File: config.mk
export PLATFORM = ihp-sg13g2
export DESIGN_NAME = gb_rd_sched
export DESIGN_NICKNAME = d
export VERILOG_FILES = /design/src/rtl/gb_rd_sched.sv
export SDC_FILE = /design/constraint.sdc
export NUM_CORES = 1
export LEC_CHECK = 0
export BUFFER_PORTS_ARGS = -buffer_cell sg13g2_buf_2
export CAP_MARGIN = 20
export CORE_ASPECT_RATIO = 2
export CORE_MARGIN = 22
export CORE_UTILIZATION = 35
export DETAILED_ROUTE_END_ITERATION = 12
export SLEW_MARGIN = 10
export SYNTH_ARGS = -nofsm -noshare
export SYNTH_HDL_FRONTEND = slang
export SYNTH_SLANG_ARGS = --single-unit
File: constraint.sdc
create_clock -name clk -period 3.05 [get_ports clk]
set_input_delay 0.61 -clock clk [delete_from_list [all_inputs] [get_ports clk]]
set_output_delay 0.61 -clock clk [all_outputs]
set_load 0.005 [all_outputs]
File: src/rtl/gb_rd_sched.sv
// gb_rd_sched: read-side scheduler for the global-buffer SRAM read
// controllers of the WeiFlg (0), Act (1) and ActFlg (2) streams.
// Tracks ready banks per stream and issues at most one registered one-cycle
// Rd_prepare pulse per cycle, round-robin between eligible streams.
// It also counts banks issued per layer and reports layer completion.
module gb_rd_sched #(
  parameter int CNT_W = 4,
  parameter int TOT_W = 8
) (
  input  logic             clk,
  input  logic             rst,
  input  logic             SRAM_config_start,
  input  logic [CNT_W-1:0] cfg_sram_num_0,
  input  logic [CNT_W-1:0] cfg_sram_num_1,
  input  logic [CNT_W-1:0] cfg_sram_num_2,
  input  logic [TOT_W-1:0] cfg_bank_total_0,
  input  logic [TOT_W-1:0] cfg_bank_total_1,
  input  logic [TOT_W-1:0] cfg_bank_total_2,
  input  logic             fill_done_0,
  input  logic             fill_done_1,
  input  logic             fill_done_2,
  input  logic             rd_done_0,
  input  logic             rd_done_1,
  input  logic             rd_done_2,
  output logic             Rd_prepare_WeiFlg,
  output logic             Rd_prepare_Act,
  output logic             Rd_prepare_ActFlg,
  output logic [1:0]       sched_state,
  output logic             layer_done,
  output logic             ovf_err
);

  typedef enum logic [1:0] {
    ST_IDLE  = 2'd0,
    ST_RUN   = 2'd1,
    ST_DRAIN = 2'd2,
    ST_DONE  = 2'd3
  } state_t;

  // Controller state
  state_t                    state_reg;
  logic [1:0]                rr_ptr_reg;
  logic [2:0]                prep_reg;
  logic                      layer_done_reg;
  logic                      ovf_err_reg;

  // Per-layer configuration captured at start
  logic [2:0][CNT_W-1:0]     num_reg;
  logic [2:0][TOT_W-1:0]     total_reg;

  // Per-stream bookkeeping
  logic [2:0][CNT_W-1:0]     rdy_cnt_reg;
  logic [2:0]                busy_reg;
  logic [2:0][TOT_W-1:0]     issued_reg;
  logic [2:0]                fin_reg;

  // Gathered input vectors, indexed by stream number
  logic [2:0][CNT_W-1:0]     cfg_num;
  logic [2:0][TOT_W-1:0]     cfg_total;
  logic [2:0]                fill_vec;
  logic [2:0]                rd_vec;

  // Per-stream combinational status
  logic [2:0]                elig;
  logic [2:0]                issued_all;
  logic [2:0]                fin_now;
  logic [2:0]                rdy_full;
  logic [2:0]                ovf_hit;
  logic [2:0]                grant;
  logic [1:0]                rr_next;
  logic                      active;

  assign cfg_num   = {cfg_sram_num_2, cfg_sram_num_1, cfg_sram_num_0};
  assign cfg_total = {cfg_bank_total_2, cfg_bank_total_1, cfg_bank_total_0};
  assign fill_vec  = {fill_done_2, fill_done_1, fill_done_0};
  assign rd_vec    = {rd_done_2, rd_done_1, rd_done_0};

  // fill_done / rd_done are only meaningful while a layer is in flight
  assign active = (state_reg == ST_RUN) || (state_reg == ST_DRAIN);

  genvar gi;
  generate
    for (gi = 0; gi < 3; gi++) begin : g_stream
      // A stream may be prepared only while scheduling, with a bank ready,
      // its read controller idle and banks still left to issue this layer.
      assign elig[gi] = (state_reg == ST_RUN) &&
                        (rdy_cnt_reg[gi] != '0) &&
                        !busy_reg[gi] &&
                        (issued_reg[gi] < total_reg[gi]);
      assign issued_all[gi] = (issued_reg[gi] == total_reg[gi]);
      // Once draining, a stream is finished as soon as its reader is idle
      assign fin_now[gi]  = fin_reg[gi] | ~busy_reg[gi];
      assign rdy_full[gi] = (rdy_cnt_reg[gi] >= num_reg[gi]);
      // Overflow: a bank reported filled while the ready count cannot grow
      assign ovf_hit[gi]  = active && fill_vec[gi] && !grant[gi] && rdy_full[gi];
    end
  endgenerate

  // Round-robin arbiter: scan from rr_ptr upward (mod 3), first eligible wins
  always_comb begin
    grant = 3'b000;
    case (rr_ptr_reg)
      2'd1: begin
        if (elig[1])      grant = 3'b010;
        else if (elig[2]) grant = 3'b100;
        else if (elig[0]) grant = 3'b001;
      end
      2'd2: begin
        if (elig[2])      grant = 3'b100;
        else if (elig[0]) grant = 3'b001;
        else if (elig[1]) grant = 3'b010;
      end
      default: begin
        if (elig[0])      grant = 3'b001;
        else if (elig[1]) grant = 3'b010;
        else if (elig[2]) grant = 3'b100;
      end
    endcase
  end

  // Pointer moves past the winner; it holds when nothing is granted
  always_comb begin
    rr_next = rr_ptr_reg;
    if (grant[0])      rr_next = 2'd1;
    else if (grant[1]) rr_next = 2'd2;
    else if (grant[2]) rr_next = 2'd0;
  end

  // Layer FSM with registered prepare / done / error outputs
  always_ff @(posedge clk or posedge rst) begin
    if (rst) begin
      state_reg      <= ST_IDLE;
      rr_ptr_reg     <= 2'd0;
      prep_reg       <= 3'b000;
      layer_done_reg <= 1'b0;
      ovf_err_reg    <= 1'b0;
      num_reg        <= '0;
      total_reg      <= '0;
      fin_reg        <= 3'b000;
    end else begin
      prep_reg       <= 3'b000;
      layer_done_reg <= 1'b0;
      if (SRAM_config_start) begin
        // Start overrides everything: abort any layer and reload config
        state_reg   <= ST_RUN;
        rr_ptr_reg  <= 2'd0;
        ovf_err_reg <= 1'b0;
        num_reg     <= cfg_num;
        total_reg   <= cfg_total;
        for (int k = 0; k < 3; k++) begin
          fin_reg[k] <= (cfg_total[k] == '0);
        end
      end else begin
        if (|ovf_hit) begin
          ovf_err_reg <= 1'b1;
        end
        case (state_reg)
          ST_RUN: begin
            rr_ptr_reg <= rr_next;
            prep_reg   <= grant;
            if (&issued_all) begin
              state_reg <= ST_DRAIN;
            end
          end
          ST_DRAIN: begin
            fin_reg <= fin_now;
            if (&fin_now) begin
              state_reg      <= ST_DONE;
              layer_done_reg <= 1'b1;
            end
          end
          ST_DONE: begin
            state_reg <= ST_IDLE;
          end
          default: begin
            state_reg <= ST_IDLE;
          end
        endcase
      end
    end
  end

  // Per-stream ready-bank, busy and issued counters
  always_ff @(posedge clk or posedge rst) begin
    if (rst) begin
      rdy_cnt_reg <= '0;
      busy_reg    <= 3'b000;
      issued_reg  <= '0;
    end else if (SRAM_config_start) begin
      rdy_cnt_reg <= '0;
      busy_reg    <= 3'b000;
      issued_reg  <= '0;
    end else if (active) begin
      for (int k = 0; k < 3; k++) begin
        // Fill and grant together cancel; a fill into a full counter saturates
        if (fill_vec[k] && !grant[k]) begin
          if (!rdy_full[k]) begin
            rdy_cnt_reg[k] <= rdy_cnt_reg[k] + 1'b1;
          end
        end else if (grant[k] && !fill_vec[k]) begin
          rdy_cnt_reg[k] <= rdy_cnt_reg[k] - 1'b1;
        end
        // A grant requires !busy, so set and clear never coincide
        if (grant[k]) begin
          busy_reg[k]   <= 1'b1;
          issued_reg[k] <= issued_reg[k] + 1'b1;
        end else if (rd_vec[k]) begin
          busy_reg[k] <= 1'b0;
        end
      end
    end
  end

  assign Rd_prepare_WeiFlg = prep_reg[0];
  assign Rd_prepare_Act    = prep_reg[1];
  assign Rd_prepare_ActFlg = prep_reg[2];
  assign sched_state       = state_reg;
  assign layer_done        = layer_done_reg;
  assign ovf_err           = ovf_err_reg;

endmodule
File: ihp-sg13g2_excerpts/config.mk
# Some lines of ihp-sg13g2/config.mk
# The design's config.mk overrides what is set with ?=.
export DONT_USE_CELLS += \
sg13g2_lgcp_1 \
sg13g2_sighold \
sg13g2_slgcp_1 \
sg13g2_dfrbp_2
export IO_PLACER_V ?= Metal2
export IO_PLACER_H ?= Metal3
export MIN_ROUTING_LAYER    ?= Metal2
export MAX_ROUTING_LAYER    ?= Metal5
File: ihp-sg13g2_excerpts/tech.lef
# Some lines of ihp-sg13g2/lef/sg13g2_tech.lef
LAYER Metal2
  TYPE ROUTING ;
  DIRECTION VERTICAL ;
  PITCH 0.48 ;
  WIDTH 0.20 ;
END Metal2
LAYER Metal3
  TYPE ROUTING ;
  DIRECTION HORIZONTAL ;
  PITCH 0.42 ;
  WIDTH 0.20 ;
END Metal3
LAYER Metal4
  TYPE ROUTING ;
  DIRECTION VERTICAL ;
  PITCH 0.48 ;
  WIDTH 0.20 ;
END Metal4
LAYER Metal5
  TYPE ROUTING ;
  DIRECTION HORIZONTAL ;
  PITCH 0.42 ;
  WIDTH 0.20 ;
END Metal5
# Some lines of ihp-sg13g2/lef/sg13g2_stdcell.lef
SITE CoreSite
  CLASS CORE ;
  SIZE 0.48 BY 3.78 ;
END CoreSite
File: ihp-sg13g2_excerpts/setRC.tcl
# Some lines of ihp-sg13g2/setRC.tcl
# kohm/um and pF/um, for estimates until the routed wires are extracted.
set_layer_rc -layer Metal2 -resistance 2.53519E-03 -capacitance 1.69121E-04
set_layer_rc -layer Metal3 -resistance 1.54329E-03 -capacitance 1.82832E-04
set_layer_rc -layer Metal4 -resistance 6.31424E-04 -capacitance 1.66454E-04
set_layer_rc -layer Metal5 -resistance 6.84051E-04 -capacitance 8.57431E-05
set_wire_rc -signal -resistance 2.07259E-03 -capacitance 1.73072E-04
set_wire_rc -clock -resistance 2.48603E-03 -capacitance 1.44812E-04
File: ihp-sg13g2_excerpts/cells.lib
/* Parts of the Liberty data used for synthesis and timing (excerpt, values as in the source).
   Cells: for some kinds of gate, the type with the most total area after synthesis (run 1). It also
   covers part of the worst setup path after layout (run 1). Some of that path's arcs have their
   delay table, with only the index points near the path's slews and loads. Of an arc's conditions,
   only those that set its delay on the path are kept. Further tables are examples, with their first
   few index points only. Everything else is left out. */
/* ihp-sg13g2/lib/sg13g2_stdcell_typ_1p20V_25C.lib */
library (sg13g2_stdcell_typ_1p20V_25C) {
  delay_model : table_lookup;
  capacitive_load_unit (1,pf);
  leakage_power_unit : "1pW";
  time_unit : "1ns";
  voltage_unit : "1V";
  nom_temperature : 25;
  nom_voltage : 1.2;
  operating_conditions (sg13g2_stdcell_typ_1p20V_25C) {
    process : 1;
    temperature : 25;
    voltage : 1.2;
  }
  lu_table_template (TIMING_DELAY_7x7ds1) {
    variable_1 : input_net_transition;
    variable_2 : total_output_net_capacitance;
  }
  power_lut_template (passive_POWER_7x1ds1) {
    variable_1 : input_transition_time;
  }
  cell (sg13g2_a221oi_1) {
    area : 14.5152;
    pin (Y) {
      direction : "output";
      function : "!((A1*A2)+(B1*B2)+C1)";
      timing () {
        related_pin : "A1";
        timing_sense : negative_unate;
        timing_type : combinational;
        when : "(A2 * B1 * !B2 * !C1)";
        cell_rise (TIMING_DELAY_7x7ds1) {
          index_1 ("0.0186, 0.0966, 0.174");
          index_2 ("0.001, 0.0234, 0.039");
          values ( \
            "0.10679, 0.30735, 0.444921", \
            "0.135137, 0.3378, 0.475713", \
            "0.154811, 0.360753, 0.498959" \
          );
        }
      }
    }
    pin (A1) {
      direction : "input";
      capacitance : 0.00296655;
    }
    pin (A2) {
      direction : "input";
      capacitance : 0.00300247;
    }
    pin (B1) {
      direction : "input";
      capacitance : 0.00292453;
    }
    pin (B2) {
      direction : "input";
      capacitance : 0.00302059;
    }
    pin (C1) {
      direction : "input";
      capacitance : 0.0028559;
    }
  }
  cell (sg13g2_buf_1) {
    area : 7.2576;
    pin (X) {
      direction : "output";
      function : "A";
      timing () {
        related_pin : "A";
        timing_sense : positive_unate;
        timing_type : combinational;
        cell_rise (TIMING_DELAY_7x7ds1) {
          index_1 ("0.174, 0.3294");
          index_2 ("0.0234, 0.039, 0.0648");
          values ( \
            "0.170779, 0.214343, 0.286279", \
            "0.202704, 0.246186, 0.317797" \
          );
        }
      }
    }
    pin (A) {
      direction : "input";
      capacitance : 0.00226339;
    }
  }
  cell (sg13g2_dfrbpq_1) {
    area : 48.9888;
    cell_leakage_power : 510.516;
    pin (Q) {
      direction : "output";
      function : "IQ";
      timing () {
        related_pin : "CLK";
        timing_sense : non_unate;
        timing_type : rising_edge;
        cell_rise (TIMING_DELAY_7x7ds1) {
          index_1 ("0.0186, 0.0966");
          index_2 ("0.001, 0.0234");
          values ( \
            "0.156312, 0.221556", \
            "0.193883, 0.259702" \
          );
        }
      }
    }
    pin (CLK) {
      direction : "input";
      capacitance : 0.00276968;
      internal_power () {
        rise_power (passive_POWER_7x1ds1) {
          index_1 ("0.0186, 0.0966");
          values ( \
            "0.0110468, 0.0106605" \
          );
        }
      }
    }
    pin (D) {
      direction : "input";
      capacitance : 0.00141962;
    }
    pin (RESET_B) {
      direction : "input";
      capacitance : 0.00508666;
    }
    ff (IQ,IQN) {
      clear : "RESET_B'";
      clocked_on : "CLK";
      next_state : "D";
    }
  }
  cell (sg13g2_mux2_1) {
    area : 18.144;
    cell_leakage_power : 246.339;
    pin (X) {
      direction : "output";
      function : "(!S*A0)+(S*A1)";
    }
    pin (A0) {
      direction : "input";
      capacitance : 0.00278055;
    }
    pin (A1) {
      direction : "input";
      capacitance : 0.00288461;
    }
    pin (S) {
      direction : "input";
      capacitance : 0.00505031;
    }
  }
  cell (sg13g2_nand2b_1) {
    area : 9.072;
    cell_leakage_power : 128.618;
    pin (Y) {
      direction : "output";
      function : "!(!A_N*B)";
    }
    pin (A_N) {
      direction : "input";
      capacitance : 0.00224218;
    }
    pin (B) {
      direction : "input";
      capacitance : 0.00302537;
    }
  }
  cell (sg13g2_nand3b_1) {
    area : 12.7008;
    pin (Y) {
      direction : "output";
      function : "!(!A_N*B*C)";
      timing () {
        related_pin : "C";
        timing_sense : negative_unate;
        timing_type : combinational;
        cell_fall (TIMING_DELAY_7x7ds1) {
          index_1 ("0.0966, 0.174");
          index_2 ("0.001, 0.0234");
          values ( \
            "0.0852217, 0.226951", \
            "0.10193, 0.253028" \
          );
        }
      }
    }
    pin (A_N) {
      direction : "input";
      capacitance : 0.00222256;
    }
    pin (B) {
      direction : "input";
      capacitance : 0.00297309;
    }
    pin (C) {
      direction : "input";
      capacitance : 0.00298984;
    }
  }
  cell (sg13g2_nor2_1) {
    area : 7.2576;
    cell_leakage_power : 82.9235;
    pin (Y) {
      direction : "output";
      function : "!(A+B)";
    }
    pin (A) {
      direction : "input";
      capacitance : 0.00304068;
    }
    pin (B) {
      direction : "input";
      capacitance : 0.00291906;
    }
  }
  cell (sg13g2_nor4_1) {
    area : 10.8864;
    pin (Y) {
      direction : "output";
      function : "!(A+B+C+D)";
      timing () {
        related_pin : "B";
        timing_sense : negative_unate;
        timing_type : combinational;
        cell_rise (TIMING_DELAY_7x7ds1) {
          index_1 ("0.174, 0.3294, 0.6408");
          index_2 ("0.001, 0.0234");
          values ( \
            "0.152795, 0.425111", \
            "0.176436, 0.465207", \
            "0.20601, 0.536736" \
          );
        }
      }
    }
    pin (A) {
      direction : "input";
      capacitance : 0.00298675;
    }
    pin (B) {
      direction : "input";
      capacitance : 0.003003;
    }
    pin (C) {
      direction : "input";
      capacitance : 0.00297233;
    }
    pin (D) {
      direction : "input";
      capacitance : 0.00283259;
    }
  }
  cell (sg13g2_o21ai_1) {
    area : 9.072;
    cell_leakage_power : 126.64;
    pin (Y) {
      direction : "output";
      function : "!((A1+A2)*B1)";
      timing () {
        related_pin : "B1";
        timing_sense : negative_unate;
        timing_type : combinational;
        when : "(!A1 * A2)";
        cell_fall (TIMING_DELAY_7x7ds1) {
          index_1 ("0.174, 0.3294");
          index_2 ("0.001, 0.0234");
          values ( \
            "0.0623565, 0.198658", \
            "0.0764785, 0.250706" \
          );
        }
      }
    }
    pin (A1) {
      direction : "input";
      capacitance : 0.00337155;
    }
    pin (A2) {
      direction : "input";
      capacitance : 0.0033406;
    }
    pin (B1) {
      direction : "input";
      capacitance : 0.00320963;
    }
  }
}
# [Word level (Yosys, flattened, before mapping)]
# Cells that the tools add are included.
[op_classes] n_addsub=9 mul=0 div_mod_pow=0 magnitude_cmp=6 eq_ne=12 shift=0 mux=52 bitwise=6 n_reduce_logical=68
[op_table] operator="24-bit two-way mux" count=2
[op_table] operator="3-bit two-way mux" count=12
[op_table] operator="4-bit two-way mux" count=9
[op_table] operator="8-bit by 1-bit adder with 8-bit output, second input constant" count=3
[op_table] operator="8-bit equality test" count=3
[op_table] operator="1-bit logical AND" count=24
[op_table] operator="8-bit logical NOT" count=3
[op_table] operator="8-bit < comparator" count=3
[op_table] operator="12-bit two-way mux" count=2
[op_table] operator="8-bit two-way mux" count=3
[op_table] operator="2-bit two-way mux" count=10
[op_table] operator="3-bit nonzero test" count=6
[op_table] operator="2-bit AND reduction" count=8
[op_table] operator="4-bit nonzero test" count=4
[op_table] operator="3-bit AND reduction" count=5
[op_table] operator="2-bit nonzero test" count=7
[op_table] operator="4-bit by 1-bit adder with 4-bit output, second input constant" count=3
[op_table] operator="4-bit >= comparator" count=3
[op_table] operator="1-bit two-way mux" count=12
[op_table] operator="4-bit by 1-bit subtractor with 4-bit output, second input constant" count=3
[op_table] operator="1-bit logical NOT" count=9
[op_table] operator="3-bit inequality test, second input constant" count=3
[op_table] operator="3-bit by 2-bit inequality test with 1-bit output, second input constant" count=2
[op_table] operator="3-bit one-hot mux with 2 select lines" count=1
[op_table] operator="7 further kinds" count=13
[word_totals] reg_bits=87 latchBits=0 ram_bits=0 mem_bits_ro=0 in_bits=45 wordCells=174 mem_count=0

# [Depth between registers and ports, before layout]
# Gate-level depths: netlist (run 1).
[logic_depth] ltp_word=14 mapped_depth=13

# [Worst setup path before layout (run 1)]
# OpenSTA, ideal clock, no wires.
[synth_timing] path_kind="flip-flop to flip-flop" from="register issued_reg[1] (netlist name)" to="register issued_reg[15] (netlist name)" setup_time_ps=126 arrival_time_ps=1487 t_required_ps=2924 setup_slack_ps=1437 stages_incl_launch_ff=13 period_less_slack_ps=1613 path_cell_list="dfrbpq_1 nand2b_1 a21oi_1 o21ai_1 a21oi_1 o21ai_1 and3_1 buf_8 and3_2 buf_8 and3_2 nand4_1 a21oi_1"
[synth_via] elab_chain_cells=7
[synth_rtl] item="start, declared" line_no="54" rtl="logic [2:0][TOT_W-1:0] issued_reg;"
[synth_rtl] item="start signal, assigned by index" line_no="206" rtl="issued_reg[k] <= issued_reg[k] + 1'b1;"
[synth_rtl] item="8-bit < comparator *" line_no="89" rtl="(issued_reg[gi] < total_reg[gi]);"
[synth_rtl] item="1-bit logical AND *" line_no="88" rtl="!busy_reg[gi] &&"
[synth_rtl] item="2-bit two-way mux" line_no="110" rtl="else if (elig[0]) grant = 3'b001;"
[synth_rtl] item="3-bit two-way mux" line_no="109" rtl="if (elig[2]) grant = 3'b100;"
[synth_rtl] item="3-bit one-hot mux with 2 select lines *" line_no="102" rtl="case (rr_ptr_reg)"
[synth_rtl] item="2-bit nonzero test (no source line) *"
[synth_rtl] item="2-bit AND reduction (no source line) *"
# Every way passes the cells marked *; elsewhere a longest branch is shown, timed or not.
# A chain may end at the register's enable or synchronous reset.

# [Final worst setup path (run 1)]
[layout_timing] from="register state_reg[0], in the netlist sched_state[0]" to="register rdy_cnt_reg[2] (netlist name)"
[layout_via] elab_chain_cells=13
[layout_rtl] item="start, declared" line_no="41" rtl="state_t state_reg;"
[layout_rtl] item="start signal, assigned" line_no="132" rtl="state_reg <= ST_IDLE;"
[layout_rtl] item="start signal, assigned" line_no="145" rtl="state_reg <= ST_RUN;"
[layout_rtl] item="start signal, assigned" line_no="162" rtl="state_reg <= ST_DRAIN;"
[layout_rtl] item="2-bit by 1-bit equality test with 1-bit output" line_no="79, 86"
[layout_rtl] item="1-bit logical AND" line_no="86" rtl="assign elig[gi] = (state_reg == ST_RUN) &&"
[layout_rtl] item="1-bit logical AND" line_no="87" rtl="(rdy_cnt_reg[gi] != '0) &&"
[layout_rtl] item="1-bit logical AND" line_no="88"
[layout_rtl] item="1-bit two-way mux" line_no="106" rtl="else if (elig[0]) grant = 3'b001;"
[layout_rtl] item="3-bit two-way mux" line_no="105" rtl="else if (elig[2]) grant = 3'b100;"
[layout_rtl] item="3-bit two-way mux" line_no="104" rtl="if (elig[1]) grant = 3'b010;"
[layout_rtl] item="3-bit one-hot mux with 2 select lines" line_no="102"
[layout_rtl] item="1-bit logical NOT" line_no="196" rtl="if (fill_vec[k] && !grant[k]) begin"
[layout_rtl] item="1-bit logical AND" line_no="196"
[layout_rtl] item="4-bit two-way mux" line_no="196"
[layout_rtl] item="12-bit two-way mux" line_no="193" rtl="end else if (active) begin"
[layout_rtl] item="12-bit two-way mux" line_no="189" rtl="end else if (SRAM_config_start) begin"
[layout_rtl] item="end signal, assigned by index" line_no="198" rtl="rdy_cnt_reg[k] <= rdy_cnt_reg[k] + 1'b1;"
[layout_rtl] item="end signal, assigned by index" line_no="201" rtl="rdy_cnt_reg[k] <= rdy_cnt_reg[k] - 1'b1;"
[layout_rtl] item="end, declared" line_no="52" rtl="logic [2:0][CNT_W-1:0] rdy_cnt_reg;"
# Several ways; a longest one is shown, not always the timed one. The select of a mux whose other input is x is not followed.

# [Use of the excerpt's cells after synthesis (run 1)]
[synth_cell_usage] cell="dfrbpq_1" count=87 total_area_um2=4262.0
[synth_cell_usage] cell="mux2_1" count=34 total_area_um2=616.9
[synth_cell_usage] cell="nor2_1" count=53 total_area_um2=384.7
[synth_cell_usage] cell="o21ai_1" count=39 total_area_um2=353.8
[synth_cell_usage] cell="nand2b_1" count=37 total_area_um2=335.7
[synth_cell_usage] cell="nor4_1" count=13 total_area_um2=141.5
[synth_cell_usage] cell="buf_1" count=14 total_area_um2=101.6
[synth_cell_usage] cell="a221oi_1" count=5 total_area_um2=72.6
[synth_cell_usage] cell="nand3b_1" count=2 total_area_um2=25.4
[synth_cell_usage] cell="types not in the excerpt (26)" count=252 total_area_um2=2550.9
[synth_cell_usage] cell="total" count=536 total_area_um2=8845.0

# [Slew, load and delay along the final worst setup path (run 1)]
# Extracted parasitics: loads include the wires, and delays are computed at the effective capacitance, not at the whole load.
[layout_path_start] path_kind="flip-flop to flip-flop" launch_clk_at_ns=0.2946
[layout_path_arcs] cell="dfrbpq_1" arc="CLK to Q" edges="rise to rise" input_wire_delay_ns=0.0000 input_transition_ns=0.0296 fanout=3 output_load_pF=0.0133 arc_delay_ns=0.1974
[layout_path_arcs] cell="nand2b_1" arc="B to Y" edges="rise to fall" input_wire_delay_ns=0.0001 input_transition_ns=0.0626 fanout=7 output_load_pF=0.0515 arc_delay_ns=0.2672
[layout_path_arcs] cell="nor4_1" arc="B to Y" edges="fall to rise" input_wire_delay_ns=0.0013 input_transition_ns=0.2980 fanout=2 output_load_pF=0.0123 arc_delay_ns=0.3157
[layout_path_arcs] cell="o21ai_1" arc="B1 to Y" edges="rise to fall" input_wire_delay_ns=0.0002 input_transition_ns=0.2702 fanout=1 output_load_pF=0.0076 arc_delay_ns=0.1184
[layout_path_arcs] cell="nor3_2" arc="A to Y" edges="fall to rise" input_wire_delay_ns=0.0001 input_transition_ns=0.0933 fanout=8 output_load_pF=0.0362 arc_delay_ns=0.2526
[layout_path_arcs] cell="buf_1" arc="A to X" edges="rise to rise" input_wire_delay_ns=0.0008 input_transition_ns=0.2564 fanout=8 output_load_pF=0.0303 arc_delay_ns=0.2068
[layout_path_arcs] cell="nand3b_1" arc="C to Y" edges="rise to fall" input_wire_delay_ns=0.0005 input_transition_ns=0.1305 fanout=4 output_load_pF=0.0150 arc_delay_ns=0.1838
[layout_path_arcs] cell="nor4_1" arc="D to Y" edges="fall to rise" input_wire_delay_ns=0.0001 input_transition_ns=0.1642 fanout=1 output_load_pF=0.0036 arc_delay_ns=0.1441
[layout_path_arcs] cell="nor2_1" arc="B to Y" edges="rise to fall" input_wire_delay_ns=0.0000 input_transition_ns=0.1402 fanout=1 output_load_pF=0.0042 arc_delay_ns=0.0622
[layout_path_arcs] cell="a221oi_1" arc="A1 to Y" edges="fall to rise" input_wire_delay_ns=0.0000 input_transition_ns=0.0416 fanout=1 output_load_pF=0.0043 arc_delay_ns=0.1451
[layout_capture] arrival_time_ns=2.1911 t_required_ns=3.2011 setup_slack_ns=1.0100

==> flow_metrics.env, run 1 <==
export IMPL_cts_buffer_depth=2
export IMPL_area_growth_syn_to_layout_pct=13.6
export IMPL_post_route_min_period_ps=2040
export IMPL_fillers=1547
export IMPL_grt_antenna_before_repair=0
export IMPL_grt_pass1_vias=3877
export IMPL_skew_ps=6.94
export IMPL_cp_data_arrival_time_ps=2190
export IMPL_utilization_pct=40.1
export IMPL_p_per_area_mw_per_mm2=392
export IMPL_ys_warn_count=1
export IMPL_yosysSeqAreaShare_pct=48.2
export IMPL_coreArea_sq_mm=0.0250
export IMPL_drc_errors=0
export IMPL_die_y_um=269
export IMPL_fin_crit_sh_pct=66.9
export IMPL_crit_fanout=8
export IMPL_critPathLaunch="sched_state[0]$_DFFE_PP0P_"
export IMPL_violations="max-fanout violations"
export IMPL_required_ps=3200
export IMPL_synthCells=536
export IMPL_ctsResizeCount=0
export IMPL_taps=0
export IMPL_vdd_drop_max_v=0.00460
export IMPL_cts_hold_fix_buffers=0
export IMPL_r2r_slack_ps=1010
export IMPL_post_cts_setup_buffers=0
export IMPL_cts_tree="built"
export IMPL_setup_ws_ps=1010
export IMPL_syn_avg_cell_area_sq_um=16.5
export IMPL_io_buffers=51
export IMPL_cp_endpoint="rdy_cnt_reg[2]$_DFFE_PP0P_"
export IMPL_num_rows=59
export IMPL_final_max_slew_viol_count=0
export IMPL_fmaxAchievable_mhz=490
export IMPL_fin_nets=654
export IMPL_hpwlAfterDp_um=13800
export IMPL_drv_fanout=1
export IMPL_r2r_end="rdy_cnt_reg[2]$_DFFE_PP0P_"
export IMPL_hold_violations=0
export IMPL_r2r_cells=9
export IMPL_drv_cap=0
export IMPL_clockRootBuffer="buf_8"
export IMPL_synthesis_nets=581
export IMPL_die_x_um=156
export IMPL_first_pass_iters=4
export IMPL_cp_end_kind="flop"
export IMPL_pin_count=52
export IMPL_drive_above_1_share_pct=13.6
export IMPL_worstMarginPinSlew_ps=301
export IMPL_ant_nets=0
export IMPL_crit_type="reg -> reg"
export IMPL_clkSinkCount=87
export IMPL_avgViaCountPerCell=6.34
export IMPL_worstReg2RegStart="sched_state[0]$_DFFE_PP0P_"
export IMPL_crit_path_start_kind="flop"
export IMPL_ys_ff_latch=87
export IMPL_cts_buffers=17
export IMPL_place_congestion=0.521
export IMPL_grt_pass1_wl_um=26400
export IMPL_rsz0062_at_grt="no"
export IMPL_status="finished, violations left"
export IMPL_vias=3908
export IMPL_min_path_type="reg -> reg"
export IMPL_die_area_sq_mm=0.0420
export IMPL_synth_area_sq_mm=0.00885
export IMPL_path_clk_slew_ps=30
export IMPL_dp_slack_ps=991
export IMPL_power_leakage_nw=994
export IMPL_setup_violations_final=0
export IMPL_clock_latency_ps=300
export IMPL_routedWlPerCell_um=27.7
export IMPL_num_antenna_cells=0
export IMPL_htree_levels=4
export IMPL_initial_utilization_pct=35.3
export IMPL_power_total_w=0.00394
export IMPL_synth_cell_types=35
export IMPL_max_slew_margin_pct=88.0
export IMPL_fin_hold_ws_ps=301
export IMPL_track_usage_pct=5.70
export IMPL_dr_first_iter_drc_count=221
export IMPL_wirelength_um=17100
export IMPL_tns_ps=0
export IMPL_grt_max_degree=17
export IMPL_grt_overflow=0
-- worst min-delay path by stage --
stage	from	to	slack [ps]	depth (start not counted)
finish	issued_reg[7]$_DFFE_PP0P_	issued_reg[7]$_DFFE_PP0P_	300	2
global route	issued_reg[7]$_DFFE_PP0P_	issued_reg[7]$_DFFE_PP0P_	310	2
CTS	issued_reg[7]$_DFFE_PP0P_	issued_reg[7]$_DFFE_PP0P_	300	2
detailed placement	issued_reg[7]$_DFFE_PP0P_	issued_reg[7]$_DFFE_PP0P_	290	2
global placement	issued_reg[7]$_DFFE_PP0P_	issued_reg[7]$_DFFE_PP0P_	290	2
floorplan	issued_reg[7]$_DFFE_PP0P_	issued_reg[7]$_DFFE_PP0P_	270	2
-- metal layers --
metal	vias up	routed length (um)	global-route usage, %
Metal1	2039	-	-
Metal2	1774	9910	15.7
Metal3	95	6460	7.63
Metal4	0	696	0.377
Metal5	-	0	0
-- critical path: stages (launching register included) --
cell and delay, ps:
dfrbpq_1 200, nand2b_1 270, nor4_1 320, o21ai_1 120, nor3_2 250, buf_1 210, nand3b_1 180, nor4_1 140
nor2_1 60, a221oi_1 150
-- power breakdown --
part,switching (W),internal (W)
clock network,0.000364,0.000793
registers,0.000114,0.00176
logic,0.000487,0.000421
total,0.000965,0.00297
-- logic make-up after synthesis --
logic type | share of synthesized area, %
buffers and inverters | 5.19
AND/OR/NAND/NOR | 25.6
XOR/XNOR | 5.58
AO/OA/AOI/OAI | 8.51
flip-flops | 48.2
multiplexers | 6.97
-- through the flow --
step,cell area [sq um],std cells
floorplan,8850,536
global placement,9250,590
detailed placement,9250,590
CTS,10100,616
global route,10100,616
finish,10100,616
-- Yosys cell counts (all sizes together) --
| cell | n | share of area (%) |
|---|---|---|
| xor2 | 14 | 2.3 |
| mux2 | 34 | 7.0 |
| o21ai | 39 | 4.0 |
| nor2 | 55 | 4.6 |
| a221oi | 5 | 0.82 |
| and2 | 10 | 1.0 |
| nand3 | 11 | 1.1 |
| nand2b | 39 | 4.1 |
| a21oi | 28 | 3.1 |
| a21o | 1 | 0.14 |
| inv | 29 | 1.8 |
| or2 | 6 | 0.64 |
| nand3b | 2 | 0.29 |
| nand2 | 29 | 2.4 |
| nor2b | 30 | 3.1 |
| and4 | 4 | 0.66 |
| nand4 | 15 | 1.8 |
| dfrbpq | 87 | 48 |
| or3 | 4 | 0.57 |
| and3 | 7 | 1.0 |
| nor3 | 16 | 1.9 |
| nor4 | 16 | 2.3 |
| buf | 31 | 3.4 |
| xnor2 | 20 | 3.3 |
| a22oi | 4 | 0.49 |
-- cells in the final DEF, fill, tap and decap left out, types with 15 or more instances in the layout --
cell,n
dfrbpq_1,87
nor2_1,53
buf_2,51
o21ai_1,39
inv_1,38
nand2b_1,37
mux2_1,34
buf_1,34
nor2b_1,30
nand2_1,29
a21oi_1,25
xnor2_1,20
buf_16,16
nand4_1,15
-- final cells by class --
class | count | area [sq um] | area share [%]
clock buffer | 17 | 749 | 7.45
sequential | 87 | 4260 | 42.4
inverter | 29 | 158 | 1.57
clock inverter | 9 | 49.0 | 0.487
timing repair buffer | 85 | 709 | 7.06
multi-input combinational | 389 | 4120 | 41.0
(Power assumes the default switching activity.)
==> run 2, diff against run 1 <==
clock period = 1.9 ns   (was 3.05 ns; I/O delays follow)
==> flow_metrics.env, run 2 (synthesis results as in run 1) <==
export IMPL_dpl_cell_count=603
export IMPL_critPathLaunch="total_reg[7]$_DFFE_PP0P_"
export IMPL_grt_overflow=0
export IMPL_p_per_area_mw_per_mm2=632
export IMPL_setup_violations_final=0
export IMPL_path_depth=11
export IMPL_skew_ps=10.1
export IMPL_initial_utilization_pct=35.3
export IMPL_drive_above_1_share_pct=15.9
export IMPL_num_antenna_cells=0
export IMPL_final_max_slew_viol_count=0
export IMPL_avgViaCountPerCell=6.50
export IMPL_area_growth_syn_to_layout_pct=16.2
export IMPL_path_delay_family="simple AND/OR/NAND/NOR gates"
export IMPL_num_rows=59
export IMPL_hpwlAfterDp_um=14700
export IMPL_grt_pass1_vias=4173
export IMPL_cp_data_arrival_time_ps=1950
export IMPL_clock_latency_ps=300
export IMPL_place_congestion=0.508
export IMPL_drv_fanout=1
export IMPL_crit_type="reg -> reg"
export IMPL_status="finished, violations left"
export IMPL_taps=0
export IMPL_fin_crit_sh_pct=93.8
export IMPL_vias=4139
export IMPL_critPathBufInv=2
export IMPL_post_route_min_period_ps=1780
export IMPL_power_total_w=0.00649
export IMPL_pin_count=52
export IMPL_cp_endpoint="issued_reg[15]$_DFFE_PP0P_"
export IMPL_first_pass_iters=4
export IMPL_required_ps=2070
export IMPL_violations="max-fanout violations"
export IMPL_worstMarginPinSlew_ps=313
export IMPL_drv_cap=0
export IMPL_cts_buffer_depth=2
export IMPL_slowest_delay_ps=230
export IMPL_die_y_um=269
export IMPL_grt_antenna_before_repair=0
export IMPL_die_area_sq_mm=0.0420
export IMPL_crit_path_start_kind="flop"
export IMPL_cp_end_kind="flop"
export IMPL_cts_tree="built"
export IMPL_hold_violations=0
export IMPL_coreArea_sq_mm=0.0250
export IMPL_routedWlPerCell_um=28.5
export IMPL_final_cell_mix="dfrbpq_1 (85), buf_2 (55), nor2_1 (52)"
export IMPL_fin_hold_ws_ps=249
export IMPL_dr_first_iter_drc_count=295
export IMPL_path_clk_slew_ps=30
export IMPL_clkSinkCount=87
export IMPL_wirelength_um=18100
export IMPL_fin_nets=675
export IMPL_worstReg2RegStart="total_reg[7]$_DFFE_PP0P_"
export IMPL_r2r_end="issued_reg[15]$_DFFE_PP0P_"
export IMPL_final_common_cell="dfrbpq_1"
export IMPL_cts_buffers=17
export IMPL_max_slew_margin_pct=87.5
export IMPL_grt_max_degree=17
export IMPL_crit_fanout=5
export IMPL_drc_errors=0
export IMPL_grt_pass1_wl_um=28500
export IMPL_clockRootBuffer="buf_8"
export IMPL_layout_cells_non_filler=637
export IMPL_path_cells="nand2b_1 -> o21ai_1 -> nor4_2 -> inv_1 -> o21ai_1 -> buf_2 -> and3_2 -> and3_2 -> and3_2 -> nand4_1 -> a21oi_1"
export IMPL_r2r_slack_ps=120
export IMPL_fmaxAchievable_mhz=561
export IMPL_htree_levels=4
export IMPL_min_path_type="in -> reg"
export IMPL_power_leakage_nw=973
export IMPL_critPathSlowestCell="nor4_2"
export IMPL_cpMostUsedCell="and3_2"
export IMPL_ant_nets=0
export IMPL_track_usage_pct=6.15
export IMPL_vdd_drop_max_v=0.00521
export IMPL_io_buffers=51
export IMPL_die_x_um=156
export IMPL_r2r_cells=11
## run 2: area by class of cell
class	count	area (sq um)
sequential	87	4270
multi-input combinational	389	4170
fill	1573	14800
clock inverter	9	49.0
clock buffer	17	749
timing repair buffer	106	884
inverter	29	160
## run 2: power breakdown
part | internal [W] | switching [W]
registers | 0.00282 | 0.000172
logic | 0.000755 | 0.000879
clock network | 0.00127 | 0.000591
total | 0.00485 | 0.00164
## run 2: routing by layer
metal | wire (um) | GRT usage [%] | vias up | share of wire (%)
Metal3 | 6770 | 7.87 | 137 | 37
Metal5 | 4 | 0 | - | 0.022
Metal2 | 10300 | 17.6 | 1907 | 57
Metal4 | 1020 | 0.280 | 2 | 5.6
Metal1 | - | - | 2093 | -
## run 2: worst min path at each step
stage | from | to | slack (ps) | cells past startpoint
final | cfg_sram_num_0[2] | num_reg[2]$_DFFE_PP0P_ | 250 | 3
after floorplan | issued_reg[7]$_DFFE_PP0P_ | issued_reg[7]$_DFFE_PP0P_ | 270 | 2
after detailed placement | issued_reg[7]$_DFFE_PP0P_ | issued_reg[7]$_DFFE_PP0P_ | 300 | 2
after global placement | issued_reg[7]$_DFFE_PP0P_ | issued_reg[7]$_DFFE_PP0P_ | 300 | 2
after CTS | cfg_bank_total_0[5] | total_reg[5]$_DFFE_PP0P_ | 230 | 3
after global routing | cfg_bank_total_0[5] | total_reg[5]$_DFFE_PP0P_ | 220 | 3
## run 2: through the flow
step / setup TNS (ps) / util, % / area [sq um] / setup slack (ps)
6_report: 0 / 41.0 / 10300 / 118
5_1_grt: -6.98 / 41.0 / 10300 / -5.68
3_3_place_gp: -293 / 37.4 / 9360 / -106
4_1_cts: 0 / 40.7 / 10200 / 80.0
3_5_place_dp: -359 / 37.4 / 9360 / -121
2_1_floorplan: 0 / - / 8850 / 287
## run 2: repair_timing
action | CTS | global route
setup endpoints to repair | 11 | 18
hold endpoints to repair | 0 | 0
setup buffers | 3 | 5
resized for setup | 1 | 9
hold buffers | 0 | 0
cloned | 0 | 0
pin swaps | 0 | 9
## run 2: worst reg2reg max path, delay by kind of cell, from the launching register on
kind	cells	stage delay (ps)
AO/OA/AOI/OAI	3	260
flip-flops	1	210
AND/OR/NAND/NOR	6	970
buffers and inverters	2	210
